==> src/rtl/rgmii_pkg.sv <==
// Shared RGMII receive definitions: framer states and preamble/SFD byte values.
package rgmii_pkg;

  typedef enum logic [1:0] {
    StIdle,
    StPreamble,
    StData,
    StDrop
  } rx_state_e;

  localparam logic [7:0] PREAMBLE_BYTE = 8'h55;
  localparam logic [7:0] SFD_BYTE      = 8'hD5;

endpackage

==> src/rtl/rgmii_rx_framer_if.sv <==
// Streaming payload output of the RGMII receive framer (no backpressure).
interface rgmii_rx_framer_if #(
  parameter int unsigned OUT_BYTES = 4
);
  logic [8*OUT_BYTES-1:0] m_tdata;
  logic [OUT_BYTES-1:0]   m_tkeep;
  logic                   m_tvalid;
  logic                   m_tlast;
  logic                   m_tuser;

  modport master (output m_tdata, m_tkeep, m_tvalid, m_tlast, m_tuser);
  modport slave  (input  m_tdata, m_tkeep, m_tvalid, m_tlast, m_tuser);
endinterface

==> src/rtl/rgmii_rx_nibble_pack.sv <==
// Turns the RGMII receive stream into bytes: pass-through at 1000, low-nibble-first pairs at 10/100.
module rgmii_rx_nibble_pack (
  input  logic       clk,
  input  logic       rst,
  input  logic       speed,
  input  logic [7:0] rx_data,
  input  logic       rx_dv,
  output logic [7:0] byte_data,
  output logic       byte_valid,
  output logic       half
);

  logic       half_q, half_d;
  logic [3:0] low_q, low_d;

  always_comb begin
    half_d     = half_q;
    low_d      = low_q;
    byte_data  = rx_data;
    byte_valid = 1'b0;
    if (!rx_dv) begin
      half_d = 1'b0;
    end else if (speed) begin
      byte_valid = 1'b1;
      half_d     = 1'b0;
    end else if (half_q) begin
      byte_data  = {rx_data[3:0], low_q};
      byte_valid = 1'b1;
      half_d     = 1'b0;
    end else begin
      low_d  = rx_data[3:0];
      half_d = 1'b1;
    end
  end

  always_ff @(posedge clk) begin
    if (!rst) begin
      half_q <= 1'b0;
      low_q  <= 4'd0;
    end else begin
      half_q <= half_d;
      low_q  <= low_d;
    end
  end

  // A held nibble when rx_dv drops marks an odd-length frame.
  assign half = half_q;

endmodule

==> src/rtl/rgmii_rx_framer.sv <==
// RGMII receive framer: strips preamble/SFD, packs payload into OUT_BYTES-wide beats and
// keeps saturating good/bad frame counters.
module rgmii_rx_framer
  import rgmii_pkg::*;
#(
  parameter int unsigned OUT_BYTES = 4,
  parameter int unsigned MAX_PRE   = 7,
  parameter int unsigned CNT_W     = 16
) (
  input  logic              clk_125,
  input  logic              rst,
  input  logic              speed_1g,
  input  logic [7:0]        rx_data,
  input  logic              rx_dv,
  input  logic              rx_er,
  rgmii_rx_framer_if.master m,
  output logic [CNT_W-1:0]  frame_cnt,
  output logic [CNT_W-1:0]  err_cnt
);

  localparam int unsigned DataW    = 8 * OUT_BYTES;
  localparam logic [3:0]  LastLane = 4'(OUT_BYTES - 1);

  rx_state_e            state_q, state_d, pre_next;
  logic                 speed_q, speed_d, eff_speed;
  logic                 armed_q, armed_d;
  logic [7:0]           pre_cnt_q, pre_cnt_d, pre_seen, pre_cnt_n;
  logic [DataW-1:0]     acc_q, acc_d, acc_new, pend_q, pend_d;
  logic [3:0]           acc_cnt_q, acc_cnt_d;
  logic                 pend_vld_q, pend_vld_d, err_q, err_d;
  logic [DataW-1:0]     tdata_q, tdata_d;
  logic [OUT_BYTES-1:0] tkeep_q, tkeep_d, partial_keep;
  logic                 tvalid_q, tvalid_d, tlast_q, tlast_d, tuser_q, tuser_d;
  logic [CNT_W-1:0]     frame_cnt_q, frame_cnt_d, err_cnt_q, err_cnt_d;
  logic                 drop_exit;
  logic [7:0]           byte_data;
  logic                 byte_valid, half;

  // Speed is taken live while idle so the first nibble/byte of a frame is decoded correctly.
  assign eff_speed = (state_q == StIdle) ? speed_1g : speed_q;

  rgmii_rx_nibble_pack u_pack (
    .clk        (clk_125),
    .rst        (rst),
    .speed      (eff_speed),
    .rx_data    (rx_data),
    .rx_dv      (rx_dv),
    .byte_data  (byte_data),
    .byte_valid (byte_valid),
    .half       (half)
  );

  // Preamble step shared by the frame-start cycle and the PREAMBLE state.
  always_comb begin
    pre_seen  = (state_q == StIdle) ? 8'd0 : pre_cnt_q;
    pre_next  = StPreamble;
    pre_cnt_n = pre_seen;
    if (rx_er) begin
      pre_next = StDrop;
    end else if (byte_valid) begin
      if (byte_data == SFD_BYTE) begin
        pre_next = StData;
      end else if (byte_data == PREAMBLE_BYTE && pre_seen != 8'(MAX_PRE)) begin
        pre_cnt_n = pre_seen + 8'd1;
      end else begin
        pre_next = StDrop;
      end
    end
  end

  always_comb begin
    acc_new = acc_q;
    for (int unsigned i = 0; i < OUT_BYTES; i++) begin
      if (acc_cnt_q == 4'(i)) acc_new[8*i +: 8] = byte_data;
      partial_keep[i] = (4'(i) < acc_cnt_q);
    end
  end

  always_comb begin
    state_d     = state_q;
    speed_d     = speed_q;
    armed_d     = armed_q | ~rx_dv;
    pre_cnt_d   = pre_cnt_q;
    acc_d       = acc_q;
    acc_cnt_d   = acc_cnt_q;
    pend_d      = pend_q;
    pend_vld_d  = pend_vld_q;
    err_d       = err_q;
    tdata_d     = '0;
    tkeep_d     = '0;
    tvalid_d    = 1'b0;
    tlast_d     = 1'b0;
    tuser_d     = 1'b0;
    drop_exit   = 1'b0;
    frame_cnt_d = frame_cnt_q;
    err_cnt_d   = err_cnt_q;

    unique case (state_q)
      StIdle: begin
        speed_d    = speed_1g;
        acc_d      = '0;
        acc_cnt_d  = 4'd0;
        pend_d     = '0;
        pend_vld_d = 1'b0;
        err_d      = 1'b0;
        pre_cnt_d  = 8'd0;
        if (rx_dv && armed_q) begin
          state_d   = pre_next;
          pre_cnt_d = pre_cnt_n;
        end
      end
      StPreamble: begin
        if (!rx_dv) begin
          state_d   = StIdle;
          drop_exit = 1'b1;
        end else begin
          state_d   = pre_next;
          pre_cnt_d = pre_cnt_n;
        end
      end
      StData: begin
        if (!rx_dv) begin
          state_d = StIdle;
          if (acc_cnt_q != 4'd0) begin
            tvalid_d = 1'b1;
            tlast_d  = 1'b1;
            tdata_d  = acc_q;
            tkeep_d  = partial_keep;
            tuser_d  = err_q | half;
          end else if (pend_vld_q) begin
            tvalid_d = 1'b1;
            tlast_d  = 1'b1;
            tdata_d  = pend_q;
            tkeep_d  = '1;
            tuser_d  = err_q | half;
          end else begin
            drop_exit = 1'b1;
          end
        end else begin
          if (rx_er) err_d = 1'b1;
          if (byte_valid) begin
            if (pend_vld_q) begin
              tvalid_d   = 1'b1;
              tdata_d    = pend_q;
              tkeep_d    = '1;
              pend_vld_d = 1'b0;
            end
            if (acc_cnt_q == LastLane) begin
              pend_d     = acc_new;
              pend_vld_d = 1'b1;
              acc_d      = '0;
              acc_cnt_d  = 4'd0;
            end else begin
              acc_d     = acc_new;
              acc_cnt_d = acc_cnt_q + 4'd1;
            end
          end
        end
      end
      StDrop: begin
        if (!rx_dv) begin
          state_d   = StIdle;
          drop_exit = 1'b1;
        end
      end
    endcase

    if ((tlast_d && tuser_d) || drop_exit) begin
      if (err_cnt_q != {CNT_W{1'b1}}) err_cnt_d = err_cnt_q + CNT_W'(1);
    end else if (tlast_d) begin
      if (frame_cnt_q != {CNT_W{1'b1}}) frame_cnt_d = frame_cnt_q + CNT_W'(1);
    end
  end

  always_ff @(posedge clk_125) begin
    if (!rst) begin
      state_q     <= StIdle;
      speed_q     <= 1'b0;
      armed_q     <= 1'b0;
      pre_cnt_q   <= 8'd0;
      acc_q       <= '0;
      acc_cnt_q   <= 4'd0;
      pend_q      <= '0;
      pend_vld_q  <= 1'b0;
      err_q       <= 1'b0;
      tdata_q     <= '0;
      tkeep_q     <= '0;
      tvalid_q    <= 1'b0;
      tlast_q     <= 1'b0;
      tuser_q     <= 1'b0;
      frame_cnt_q <= '0;
      err_cnt_q   <= '0;
    end else begin
      state_q     <= state_d;
      speed_q     <= speed_d;
      armed_q     <= armed_d;
      pre_cnt_q   <= pre_cnt_d;
      acc_q       <= acc_d;
      acc_cnt_q   <= acc_cnt_d;
      pend_q      <= pend_d;
      pend_vld_q  <= pend_vld_d;
      err_q       <= err_d;
      tdata_q     <= tdata_d;
      tkeep_q     <= tkeep_d;
      tvalid_q    <= tvalid_d;
      tlast_q     <= tlast_d;
      tuser_q     <= tuser_d;
      frame_cnt_q <= frame_cnt_d;
      err_cnt_q   <= err_cnt_d;
    end
  end

  assign m.m_tdata  = tdata_q;
  assign m.m_tkeep  = tkeep_q;
  assign m.m_tvalid = tvalid_q;
  assign m.m_tlast  = tlast_q;
  assign m.m_tuser  = tuser_q;
  assign frame_cnt  = frame_cnt_q;
  assign err_cnt    = err_cnt_q;

endmodule

==> src/flat_wrapper.sv <==
// flat-port wrapper written by rule: the top's interface ports become plain ports
module rgmii_rx_framer_flat import rgmii_pkg::*;
#(
  parameter int unsigned OUT_BYTES = 4,
  parameter int unsigned MAX_PRE   = 7,
  parameter int unsigned CNT_W     = 16
)
  (clk_125, rst, speed_1g, rx_data, rx_dv, rx_er, frame_cnt, err_cnt, m_m_tdata, m_m_tkeep, m_m_tvalid, m_m_tlast, m_m_tuser);
  rgmii_rx_framer_if #(.OUT_BYTES(OUT_BYTES)) m_i ();
  input  logic clk_125;
  input  logic rst;
  input  logic speed_1g;
  input  logic [7:0] rx_data;
  input  logic rx_dv;
  input  logic rx_er;
  output logic [CNT_W-1:0] frame_cnt;
  output logic [CNT_W-1:0] err_cnt;
  output wire logic [$bits(m_i.m_tdata)-1:0] m_m_tdata;
  output wire logic [$bits(m_i.m_tkeep)-1:0] m_m_tkeep;
  output wire logic [$bits(m_i.m_tvalid)-1:0] m_m_tvalid;
  output wire logic [$bits(m_i.m_tlast)-1:0] m_m_tlast;
  output wire logic [$bits(m_i.m_tuser)-1:0] m_m_tuser;
  assign m_m_tdata = m_i.m_tdata;
  assign m_m_tkeep = m_i.m_tkeep;
  assign m_m_tvalid = m_i.m_tvalid;
  assign m_m_tlast = m_i.m_tlast;
  assign m_m_tuser = m_i.m_tuser;
  rgmii_rx_framer #(.OUT_BYTES(OUT_BYTES), .MAX_PRE(MAX_PRE), .CNT_W(CNT_W)) u_core (.clk_125(clk_125), .rst(rst), .speed_1g(speed_1g), .rx_data(rx_data), .rx_dv(rx_dv), .rx_er(rx_er), .m(m_i), .frame_cnt(frame_cnt), .err_cnt(err_cnt));
endmodule
==> config.mk <==
export PLATFORM = asap7
export DESIGN_NAME = rgmii_rx_framer_flat
export DESIGN_NICKNAME = d
export VERILOG_FILES = /design/src/rtl/rgmii_pkg.sv /design/src/rtl/rgmii_rx_framer_if.sv /design/src/rtl/rgmii_rx_nibble_pack.sv /design/src/rtl/rgmii_rx_framer.sv /design/src/flat_wrapper.sv
export SDC_FILE = /design/constraint.sdc
export NUM_CORES = 1
export LEC_CHECK = 0
export BUFFER_PORTS_ARGS = -buffer_cell BUFx2_ASAP7_75t_R
export CAP_MARGIN = 10
export CORE_ASPECT_RATIO = 1.5
export CORE_MARGIN = 1.2
export CORE_UTILIZATION = 53
export CORNER = BC
export CTS_CLUSTER_DIAMETER = 20
export DETAILED_ROUTE_END_ITERATION = 8
export GPL_ROUTABILITY_DRIVEN = 1
export PLACE_DENSITY = 0.77
export RECOVER_POWER = 100
export REMOVE_ABC_BUFFERS = 1
export SYNTH_ARGS = -nofsm -noshare
export SYNTH_HDL_FRONTEND = slang
export SYNTH_HIERARCHICAL = 1
export SYNTH_MINIMUM_KEEP_SIZE = 0
export SYNTH_SLANG_ARGS = --single-unit
==> constraint.sdc <==
# times in ps, capacitances in fF
create_clock -name clk_125 -period 310 [get_ports clk_125]
set_clock_uncertainty 15 [all_clocks]
set_input_delay 46.5 -clock clk_125 [delete_from_list [all_inputs] [get_ports clk_125]]
set_output_delay 46.5 -clock clk_125 [all_outputs]
set_load 0.5 [all_outputs]
==> results of run 1 <==
[logic make-up after synthesis]
kind of cell    after synthesis
compound gates              181
xor+xnor                      7
buf+inv                     171
flops                       157
simple gates                271
[path summary, 6_finish.rpt]
| check | slack, ps | end |
|---|---|---|
| max | 11 | u_core/pre_cnt_q[5]$_SDFFE_PN0P_ |
| min | 1 | u_core/pend_q[28]$_SDFFE_PN0P_ |
| max reg2reg | 11 | u_core/pre_cnt_q[5]$_SDFFE_PN0P_ |
| min reg2reg | 20 | u_core/pend_q[2]$_SDFFE_PN0P_ |
[sequential cells by signal (all words and copies together) (netlist names)]
| name | flops |
|---|---|
| u_core/pend_vld_q | 1 |
| u_core/m.m_tkeep | 3 |
| u_core/m.m_tvalid | 1 |
| u_core/m.m_tdata | 32 |
| u_core/armed_q | 1 |
| u_core/state_q | 2 |
| u_core/acc_q | 32 |
| u_core/m.m_tuser | 1 |
| u_core/m.m_tlast | 1 |
| u_core/u_pack/low_q | 4 |
| u_core/pre_cnt_q | 8 |
| u_core/err_q | 1 |
| u_core/u_pack/half | 1 |
| u_core/acc_cnt_q | 4 |
| u_core/pend_q | 32 |
| u_core/frame_cnt | 16 |
| u_core/speed_q | 1 |
| u_core/err_cnt | 16 |
[Yosys cell counts, types with 5 or more instances]
master,instances,area [um^2]
OR2x2,8,0.700
AND4x1,17,1.74
AOI21x1,7,0.816
OAI21x1,21,2.45
DFFHQNx1,157,45.8
OR4x1,17,1.74
AO21x1,24,2.10
NAND2x1,34,2.97
NOR2x1,57,4.99
OR5x1,12,1.40
AND3x1,27,2.36
BUFx6f,5,0.729
AND2x2,47,4.11
AO32x1,10,1.17
OAI22x1,34,4.96
AO22x1,8,1.05
OA22x2,33,4.81
OA21x2,8,0.816
AO21x2,8,0.816
OA211x2,21,2.45
BUFx2,33,2.41
INVx1,125,5.47
OR3x1,36,3.15
[final cells by class]
type | instances | area share, %
Clock inverter | 12 | 2.01
Timing Repair Buffer | 119 | 7.54
Inverter | 129 | 4.76
Tap cell | 126 | 3.07
Clock buffer | 20 | 3.56
Multi-Input combinational cell | 459 | 40.9
Sequential cell | 157 | 38.2
[worst max-delay path: cells and delay by family, from the launching register on]
| kind | cells | cell delay [ps] |
|---|---|---|
| AND/OR/NAND/NOR | 7 | 163 |
| AO/OA/AOI/OAI | 3 | 49 |
| flip-flops | 1 | 39 |
| buffers and inverters | 1 | 25 |
[metal layers]
layer / GRT usage [%] / routed length [um]
M2: 18.1 / 698
M3: 19.8 / 1070
M4: 2.67 / 135
M5: 3.00 / 75
M6: 0 / 0
M7: 0 / 0
[through the flow]
stage | setup WS, ps | power [uW] | hold slack (ps) | TNS [ps] | cell area, um^2
after floorplan | -88.6 | 865 | 18.7 | -4226 | 101
after global placement | 5.78 | 902 | 19.4 | 0 | 114
after detailed placement | 3.61 | 903 | 19.7 | 0 | 114
after CTS | 8.64 | 1660 | 1.13 | 0 | 120
after global routing | 2.93 | 1680 | -0.0747 | 0 | 120
final | 11.0 | 1650 | 1.28 | 0 | 120
[power by group through the flow]
stage / combinational [uW] / sequential (uW) / clock [uW]
floorplan: 66.7 / 798 / 0
global placement: 105 / 797 / 0
detailed placement: 106 / 797 / 0
CTS: 107 / 772 / 781
global route: 108 / 771 / 803
finish: 104 / 772 / 774
[timing repair]
action / CTS / global route
endpoints found under the setup margin: 0 / 0
hold buffers: 3 / 0
endpoints found under the hold margin: 6 / 0
==> summary.md, run 1 <==
| Metric | Value |
|---|---|
| Outcome | finished clean |
| Yosys warning total | 34 |
| Pint | between 1000 and 1500 uW |
| Post-CTS Resized | 0 |
| Finished Core Util | approximately three fifths |
| Post-CTS setup buffers | 0 |
| Post-synthesis async set-or-reset flop share | 0% |
| Routed len/inst | just under 2 um |
| R2R Path Start | u_core/state_q[1]$_SDFFE_PN0P_ |
| Largest family of logic cells by synthesized area | simple AND/OR/NAND/NOR gates |
| Boundary pin count | 84 |
| Switch share | about a quarter |
| NetSw | about 420 uW |
| Clock latency at the later pin of the worst-skew pair | around 64 ps |
| DRT iter0 DRCs | ~170 |
| Post-route DRC | 0 |
| Placed insts | 987 |
| Vias per inst | 6.96 |
| Number of cells on the worst reg-to-reg path | 11 |
| Hold path start | rx_data[4] |
| Num rows | 63 |
| Synthesized flop and latch total | around 160 |
| Adder-Cell Fraction of Synth Area | 0% |
| Simple-gate share of the synthesized area | around 24% |
| Seq. cell area | between 40 and 50 um^2 |
| Post-synthesis xor/xnor area fraction | under 10% |
| Initial Util | 53.8% |
| Most frequent cells in the layout | 157 x DFFHQNx1, 126 x INVx1, 102 x BUFx2, 57 x NOR2x1, 47 x AND2x2 |
| WL final | 1980 um |
| H-tree levels | 4 |
| Period minus WS final | ~300 ps |
| Seq/Total Area, Yosys | 43.9% |
| Grt ovf | 0 |
| Antenna Nets Post-Route | 0 |
| Crit path launch type | flip-flop |
| Worst EP required | between 300 and 400 ps |
| Top_reg_cell synth | DFFHQNx1 |
| Yosys cell types | 40 |
| Pre-antenna DRT Iters | 4 |
| Worst hold path type | in2reg |
| Global-route wire length before repair | between 3000 and 4000 um |
| Max incr delay on CP | ~40 ps |
| CTS buffer count | 17 |
| Chip height | approximately 20 um |
| Area delta synth->final | 15.0% |
| CTS Buffer Depth | 2 |
| Clk pwr share | between 40 and 50% |
| PortBufs | 83 |
| Slowest CP cell | DFFHQNx1 |
| Fraction of final layout cells with drive strength greater than 1 | between 30% and 40% |
| # nets final | 896 |
| Detailed Place HPWL | 1440 um |
| Hold path cells | 4 |
| DR vias | around 7100 |
| Crit-path cells | AND2x2 > NOR2x1 > AO21x1 > INVx1 > AND4x1 > AO21x2 > AND4x1 > AND4x1 > AND3x1 > AND5x1 > AO21x1 |
| Cell Area, Synth | 104 um^2 |
| CP startpoint | u_core/state_q[1]$_SDFFE_PN0P_ |
| Worst-margin pin slew | about 160 ps |
| Non-Filler Instances | roughly 1000 |
| Crit Path Class | reg2reg |
| GPL Wtd Cong | a little under 0.6 |
| Fillers | slightly above 1000 |
| Commonest non-fill, non-tap cell in the layout | DFFHQNx1 |
| Antenna cells | 0 |
| GR Util All Layers | 8.98% |
| Mapped Cells | between 700 and 800 |
| CP arrival | 341 ps |
| Most frequent CP cell | AND4x1 |
| Max-cap violations | 0 |
| Clock Sinks | 157 |
| Sequential Power Share | a little under half |
| Pwr per Cell Area | about 14000 mW/mm^2 |
| CTS root buf | BUFx4 |
| RSZ-0062 raised after global routing | false |
| Fin. Hold Viols | 0 |
| Peak supply drop | 5.45 mV |
| Comb pwr share | 6.3% |
| Clock-pin slew on the worst setup and hold paths | 13 ps |
| Final setup violation count | 0 |
| Synthesized area per cell | between 0.1 and 0.15 um^2 |
| Die width | 13.9 um |
| Relative slew margins | 51.0% |
| Die area | 271 um^2 |
| Compound-Gate Fraction of Synth Area | a little over a fifth |
| Worst Path Max Fanout | 9 |
| Fin crit share | a little over nine tenths |
| Leak | between 0.07 and 0.08 uW |
| TritonCTS clock tree | done |
| Core box area | 194 um^2 |
| Max frequency | between 3000 and 4000 MHz |
| Crit path capture type | flip-flop |
| Vias in the first global route | between 6000 and 7000 |
| Fin. max-slew vios | 0 |
| Area of the multi-input gates | between 40 and 50 um^2 |
| Largest net degree at the start of global routing | 37 |
(Power assumes the default switching activity.)
==> run 2: changes to the inputs <==
--- a/config.mk
+++ b/config.mk
@@ -19,6 +19,4 @@
 export REMOVE_ABC_BUFFERS = 1
 export SYNTH_ARGS = -nofsm -noshare
 export SYNTH_HDL_FRONTEND = slang
-export SYNTH_HIERARCHICAL = 1
-export SYNTH_MINIMUM_KEEP_SIZE = 0
 export SYNTH_SLANG_ARGS = --single-unit
==> summary.md, run 2 <==
| Metric | Value |
|---|---|
| Outcome | complete, but fails checks |
| Failing checks | slew limit |
| Post-CTS setup buffers | 0 (unchanged) |
| Placed insts | 972 (-1.5%) |
| Antenna cells | 0 (unchanged) |
| Post-route DRC | 0 (unchanged) |
| CTS buffer count | 17 (unchanged) |
| RSZ-0062 raised after global routing | false |
| Sequential Power Share | 47.2% (+0.4 points) |
| Clock Sinks | 157 (unchanged) |
| Yosys warning total | 1 (-97%) |
| R2R setup slack | 22 ps (+11 ps) |
| Fin. Hold Viols | 0 (unchanged) |
| Grt ovf | 0 (unchanged) |
| Post-synthesis async set-or-reset flop share | 0% (unchanged) |
| Worst-margin pin slew | 378 ps (+221 ps) |
| Leak | 0.0719 uW (-1.3%) |
| Period minus WS final | 298 ps (-0.561 ps) |
| Clk pwr share | 46.5% (-0.4 points) |
| Commonest cells in the netlist | 157 x DFFHQNx1, 128 x INVx1, 60 x NAND2x1 |
| NetSw | 392 uW (-7.3%) |
| Die width | 13.9 um (+0.17%) |
| GR Util All Layers | 8.67% (-0.31 points) |
| Yosys cell types | 39 (-2.5%) |
| Hold path cells | 3 (-1) |
| GPL Wtd Cong | 0.582 (-1.8%) |
| Relative slew margins | -18.0% (-69 points) |
| Hold EP | u_core.state_q[1]$_SDFFE_PN0P_ |
| Fillers | 1042 (+1.7%) |
| CTS Buffer Depth | 2 (unchanged) |
| Peak supply drop | 6.91 mV (+27%) |
| DR vias | 7064 (-0.69%) |
| Pint | 1280 uW (+4.6%) |
| Fin crit share | 96.3% (-0.18 points) |
| Commonest non-fill, non-tap cell in the layout | DFFHQNx1 |
| Mapped Cells | 801 (+1.8%) |
| Number of cells on the worst reg-to-reg path | 7 (-4) |
| Most frequent cells in the layout | 157 x DFFHQNx1, 128 x INVx1, 93 x BUFx2, 60 x NAND2x1, 47 x OA211x2 |
| DRT iter0 DRCs | 253 (+51%) |
| Fin Hold WS | 3.36 ps (+2.08 ps) |
| Num rows | 63 (unchanged) |
| Fraction of final layout cells with drive strength greater than 1 | 31.0% (-1.6 points) |
| Crit path launch type | primary input |
| Largest net degree at the start of global routing | 109 (+190%) |
| Comb pwr share | 6.3% (about the same) |
| Clock-pin slew on the worst setup and hold paths | 12 ps (about the same) |
| Detailed Place HPWL | 1360 um (-5.9%) |
| WL final | 1920 um (-2.6%) |
| PortBufs | 83 (unchanged) |
| Top_reg_cell synth | DFFHQNx1 |
| Core box area | 194 um^2 (unchanged) |
| Pre-antenna DRT Iters | 4 (unchanged) |
| Share of the synthesized area in the top cell type | 43.7% (-0.18 points) |
| TritonCTS clock tree | done |
| Die area | 272 um^2 (+0.36%) |
| Worst hold path type | in2reg |
| Max-cap violations | 0 (unchanged) |
| R2r endpoint | u_core.pend_q[15]$_SDFFE_PN0P_ |
| Clock latency at the later pin of the worst-skew pair | 62 ps (-2 ps) |
| Final worst slack | 11.5 ps (+0.561 ps) |
| Area delta synth->final | 12.6% |
| Fin. max-slew vios | 67 (+67) |
| Pre-CTS setup slack | 33.1 ps (+29.5 ps) |
| Seq/Total Area, Yosys | 43.7% (-0.18 points) |
| Final setup violation count | 0 (unchanged) |
| Crit Path Class | in2reg |
| Initial Util | 54.0% (+0.22 points) |
| Max frequency | 3350 MHz (+0.19%) |
| Synthesized area per cell | 0.131 um^2 (-1.4%) |
| Vias per inst | 7.00 (+0.59%) |
| Seq. cell area | 45.8 um^2 (unchanged) |
| Cell Area, Synth | 105 um^2 (+0.40%) |
| Top cells by area, synth | DFFHQNx1 44%, INVx1 5.3%, OA211x2 5.2% |
| Antenna Nets Post-Route | 0 (unchanged) |
| Switch share | 23.4% (-2.2 points) |
| Pwr per Cell Area | 14200 mW/mm^2 (+3.3%) |
| R2R Path Start | u_core.state_q[1]$_SDFFE_PN0P_ |
| Hold path start | rx_er |
| H-tree levels | 4 (unchanged) |
| Routed len/inst | 1.91 um (-1.4%) |
| Vias in the first global route | 6622 (+0.91%) |
| Worst EP required | 348 ps (-4 ps) |
| Worst Path Max Fanout | 108 (+99) |
| Chip height | 19.6 um (+0.18%) |
| CP arrival | 336 ps (-4 ps) |
| Area of the multi-input gates | 49.3 um^2 (+0.63%) |
| Non-Filler Instances | 1009 (-1.3%) |
| Boundary pin count | 84 (unchanged) |
| Global-route wire length before repair | 3120 um (-1.7%) |
| # nets final | 883 (-1.5%) |
| Yosys top cell by area | DFFHQNx1 |
| Top-count cell post-synth | DFFHQNx1 |
| Crit path capture type | flip-flop |
| CTS root buf | BUFx4 |
| Synthesized flop and latch total | 157 (unchanged) |
## run 2: final cells by class
class | count | area share, %
repair buffers | 100 | 6.38
multi-input cells | 465 | 41.8
clock inverters | 9 | 0.866
inverters | 129 | 4.80
well taps | 126 | 3.12
flip-flops and latches | 157 | 38.8
clock buffers | 23 | 4.16
## run 2: worst max path at each step
stage,startpoint,endpoint,slack (ps)
floorplan,u_core.state_q[0]$_SDFFE_PN0P_,u_core.acc_q[24]$_SDFFE_PN0P_,-71
global placement,u_core.state_q[0]$_SDFFE_PN0P_,u_core.pre_cnt_q[5]$_SDFFE_PN0P_,34
detailed placement,u_core.state_q[0]$_SDFFE_PN0P_,u_core.pre_cnt_q[5]$_SDFFE_PN0P_,33
CTS,u_core.state_q[0]$_SDFFE_PN0P_,u_core.pre_cnt_q[3]$_SDFFE_PN0P_,33
global route,u_core.state_q[0]$_SDFFE_PN0P_,u_core.pend_q[15]$_SDFFE_PN0P_,15
finish,rst,u_core.acc_q[27]$_SDFFE_PN0P_,12
## run 2: layer usage
layer / up-vias / GRT usage [%] / wire (um)
M7: - / 0 / 0
M5: 0 / 2.64 / 63
M4: 70 / 1.93 / 96
M1: 2878 / - / -
M6: 0 / 0 / 0
M3: 275 / 19.9 / 1070
M2: 3841 / 17.3 / 694
## run 2: metrics by stage
step	area [um^2]	util, %	setup TNS [ps]	power (uW)
2_1_floorplan	101	-	-1685	888
3_3_place_gp	112	57.6	0	917
3_5_place_dp	112	57.6	0	917
4_1_cts	118	60.9	0	1680
5_1_grt	118	60.8	0	1710
6_report	118	60.8	0	1670
## run 2: critical path, cell delays in order
cell     delay [ps]
BUFx2            11
BUFx2            14
BUFx2            59
NAND2x1         106
NOR2x1           16
## run 2: power groups by stage
stage               registers (uW)  logic (uW)  clock network (uW)
CTS                            790         105                 784
global placement               814         103                   0
floorplan                      814        74.0                   0
detailed placement             814         103                   0
finish                         790         106                 779
global route                   790         110                 807
## run 2: cell families (layout without fill, tap and decap cells)
kind of cell / after synthesis / in the layout / share of synthesized area, %
AO/OA/AOI/OAI: 209 / 209 / 23.9
flip-flops: 157 / 157 / 43.7
buffers and inverters: 179 / 261 / 9.15
XOR/XNOR: 9 / 9 / 1.39
AND/OR/NAND/NOR: 247 / 247 / 21.8
## run 2: what timing repair did
action	CTS	global route
gates resized for setup	0	0
hold endpoints to repair	8	0
setup endpoints to repair	0	0
hold buffers	5	0
==> run 3: changes to the inputs <==
--- a/config.mk
+++ b/config.mk
@@ -5,6 +5,7 @@
 export SDC_FILE = /design/constraint.sdc
 export NUM_CORES = 1
 export LEC_CHECK = 0
+export ABC_AREA = 0
 export BUFFER_PORTS_ARGS = -buffer_cell BUFx2_ASAP7_75t_R
 export CAP_MARGIN = 10
 export CORE_ASPECT_RATIO = 1.5
@@ -14,6 +15,7 @@
 export CTS_CLUSTER_DIAMETER = 20
 export DETAILED_ROUTE_END_ITERATION = 8
 export GPL_ROUTABILITY_DRIVEN = 1
+export GPL_TIMING_DRIVEN = 0
 export PLACE_DENSITY = 0.77
 export RECOVER_POWER = 100
 export REMOVE_ABC_BUFFERS = 1
==> summary.md, run 3 (synthesized netlist as in run 2, its figures left out) <==
| Metric | Value |
|---|---|
| TritonCTS clock tree | done |
| CP arrival | 342 ps (+6 ps) |
| Crit path launch type | flip-flop |
| CTS Buffer Depth | 2 (unchanged) |
| Worst hold path type | in2reg |
| Die width | 13.9 um (unchanged) |
| Post-route DRC | 0 (unchanged) |
| Pre-antenna DRT Iters | 4 (unchanged) |
| CTS buffer count | 17 (unchanged) |
| CTS root buf | BUFx4 |
| Most frequent cells in the layout | 155 x DFFHQNx1, 128 x INVx1, 90 x BUFx2, 60 x NAND2x1, 47 x OA211x2 |
| Fin Hold WS | 4.18 ps (+0.821 ps) |
| RSZ-0062 raised after global routing | false |
| Antenna cells | 0 (unchanged) |
| Crit Path Class | reg2reg |
| Vias in the first global route | 6554 (-1.0%) |
| WL final | 1880 um (-2.1%) |
| Pwr per Cell Area | 14500 mW/mm^2 (+2.1%) |
| Max frequency | 3290 MHz (-1.8%) |
| Antenna Nets Post-Route | 0 (unchanged) |
| GPL Wtd Cong | 0.571 (-1.9%) |
| Overall Power | 1700 uW (+1.8%) |
| Boundary pin count | 84 (unchanged) |
| DP Area | 111 um^2 (-0.63%) |
| DR vias | 7014 (-0.71%) |
| # nets final | 873 (-1.1%) |
| Largest net degree at the start of global routing | 110 (+0.92%) |
| Fin crit share | 98.1% (+1.8 points) |
| Vias per inst | 7.02 (+0.29%) |
| Final worst slack | 5.93 ps (-5.62 ps) |
| Finished Cell Area | 117 um^2 (-0.37%) |
| Initial Util | 54.0% (unchanged) |
| Pre-CTS setup slack | -109 ps (-142 ps) |
| Period minus WS final | 304 ps (+5.62 ps) |
| Peak supply drop | 6.89 mV (-0.21%) |
| Relative slew margins | 49.4% (+67 points) |
| Detailed Place HPWL | 1300 um (-4.0%) |
| Area delta synth->final | 12.2% |
| Clock Sinks | 157 (unchanged) |
| Fin. Hold Viols | 0 (unchanged) |
| Final setup violation count | 0 (unchanged) |
| Routed len/inst | 1.88 um (-1.1%) |
| Fin. max-slew vios | 0 (-100%) |
| Leak | 0.0718 uW (-0.18%) |
| Core box area | 194 um^2 (unchanged) |
| Max-cap violations | 0 (unchanged) |
| Worst-margin pin slew | 162 ps (-216 ps) |
| Clock latency at the later pin of the worst-skew pair | 63 ps (about the same) |
| Crit path capture type | flip-flop |
| Commonest non-fill, non-tap cell in the layout | DFFHQNx1 |
| Fillers | 1022 (-1.9%) |
| Global-route wire length before repair | 3060 um (-1.9%) |
| Chip height | 19.6 um (unchanged) |
| Worst EP required | 348 ps (about the same) |
| Fraction of final layout cells with drive strength greater than 1 | 31.0% (about the same) |
| H-tree levels | 4 (unchanged) |
| Worst Path Max Fanout | 24 (-78%) |
| Grt ovf | 0 (unchanged) |
| Die area | 272 um^2 (unchanged) |
| GR Util All Layers | 8.61% (-0.053 points) |
| Outcome | finished clean |
| DRT iter0 DRCs | 155 (-39%) |
| Clock-pin slew on the worst setup and hold paths | 12 ps (about the same) |
| PortBufs | 83 (unchanged) |
| Num rows | 63 (unchanged) |
## run 3: worst max-delay path: stages, from the launching register on
cell	delay, ps
DFFHQNx2	62
AND3x1	27
OR3x1	17
NAND2x1	13
AO21x2	41
AO21x1	37
BUFx12f	23
BUFx12f	20
NAND2x1	9
OA211x2	20
## run 3: layout make-up
class                      count  area [um^2]  share of cell area, %
clock buffer                  26         5.53                   4.71
clock inverter                 6        0.437                  0.373
inverter                     129         5.66                   4.82
multi-input combinational    465         49.4                   42.0
sequential                   157         45.8                   39.0
tap                          126         3.67                   3.13
timing repair buffer          90         6.94                   5.91
## run 3: metal layers
layer / up-vias / GRT usage, % / routed length [um]
M7: - / 0 / 0
M6: 0 / 0 / 0
M5: 0 / 2.85 / 60
M4: 71 / 2.19 / 112
M3: 297 / 19.2 / 1030
M2: 3788 / 17.4 / 684
M1: 2858 / - / -
## run 3: what timing repair did
item	in CTS	in global routing
hold buffers	4	0
hold endpoints to repair	4	0
pin swaps	0	1
setup buffers	0	0
setup endpoints to repair	60	20
resized for setup	6	1
## run 3: report_power, final
| group | internal, uW | switching [uW] |
|---|---|---|
| Combinational | 39.7 | 64.9 |
| Sequential | 779 | 11.9 |
| Clock | 509 | 299 |
## run 3: final timing paths
path | slack (ps) | startpoint | to | cells after the start
worst max-delay path | 6 | u_core.state_q[0]$_SDFFE_PN0P_ | u_core.pend_q[15]$_SDFFE_PN0P_ | 9
worst min-delay path | 4 | rx_er | u_core.state_q[1]$_SDFFE_PN0P_ | 3
worst max register to register | 6 | u_core.state_q[0]$_SDFFE_PN0P_ | u_core.pend_q[15]$_SDFFE_PN0P_ | 9
worst min register to register | 18 | u_core.pend_q[30]$_SDFFE_PN0P_ | u_core.m.m_tdata[30]$_SDFF_PN0_ | 1
## run 3: through the flow
step	std cells	setup TNS [ps]	utilization (%)
4_1_cts	998	0	60.6
6_report	999	0	60.6
3_5_place_dp	962	-3971	57.3
5_1_grt	999	0	60.6
3_3_place_gp	960	-7540	57.0
2_1_floorplan	751	-1685	-
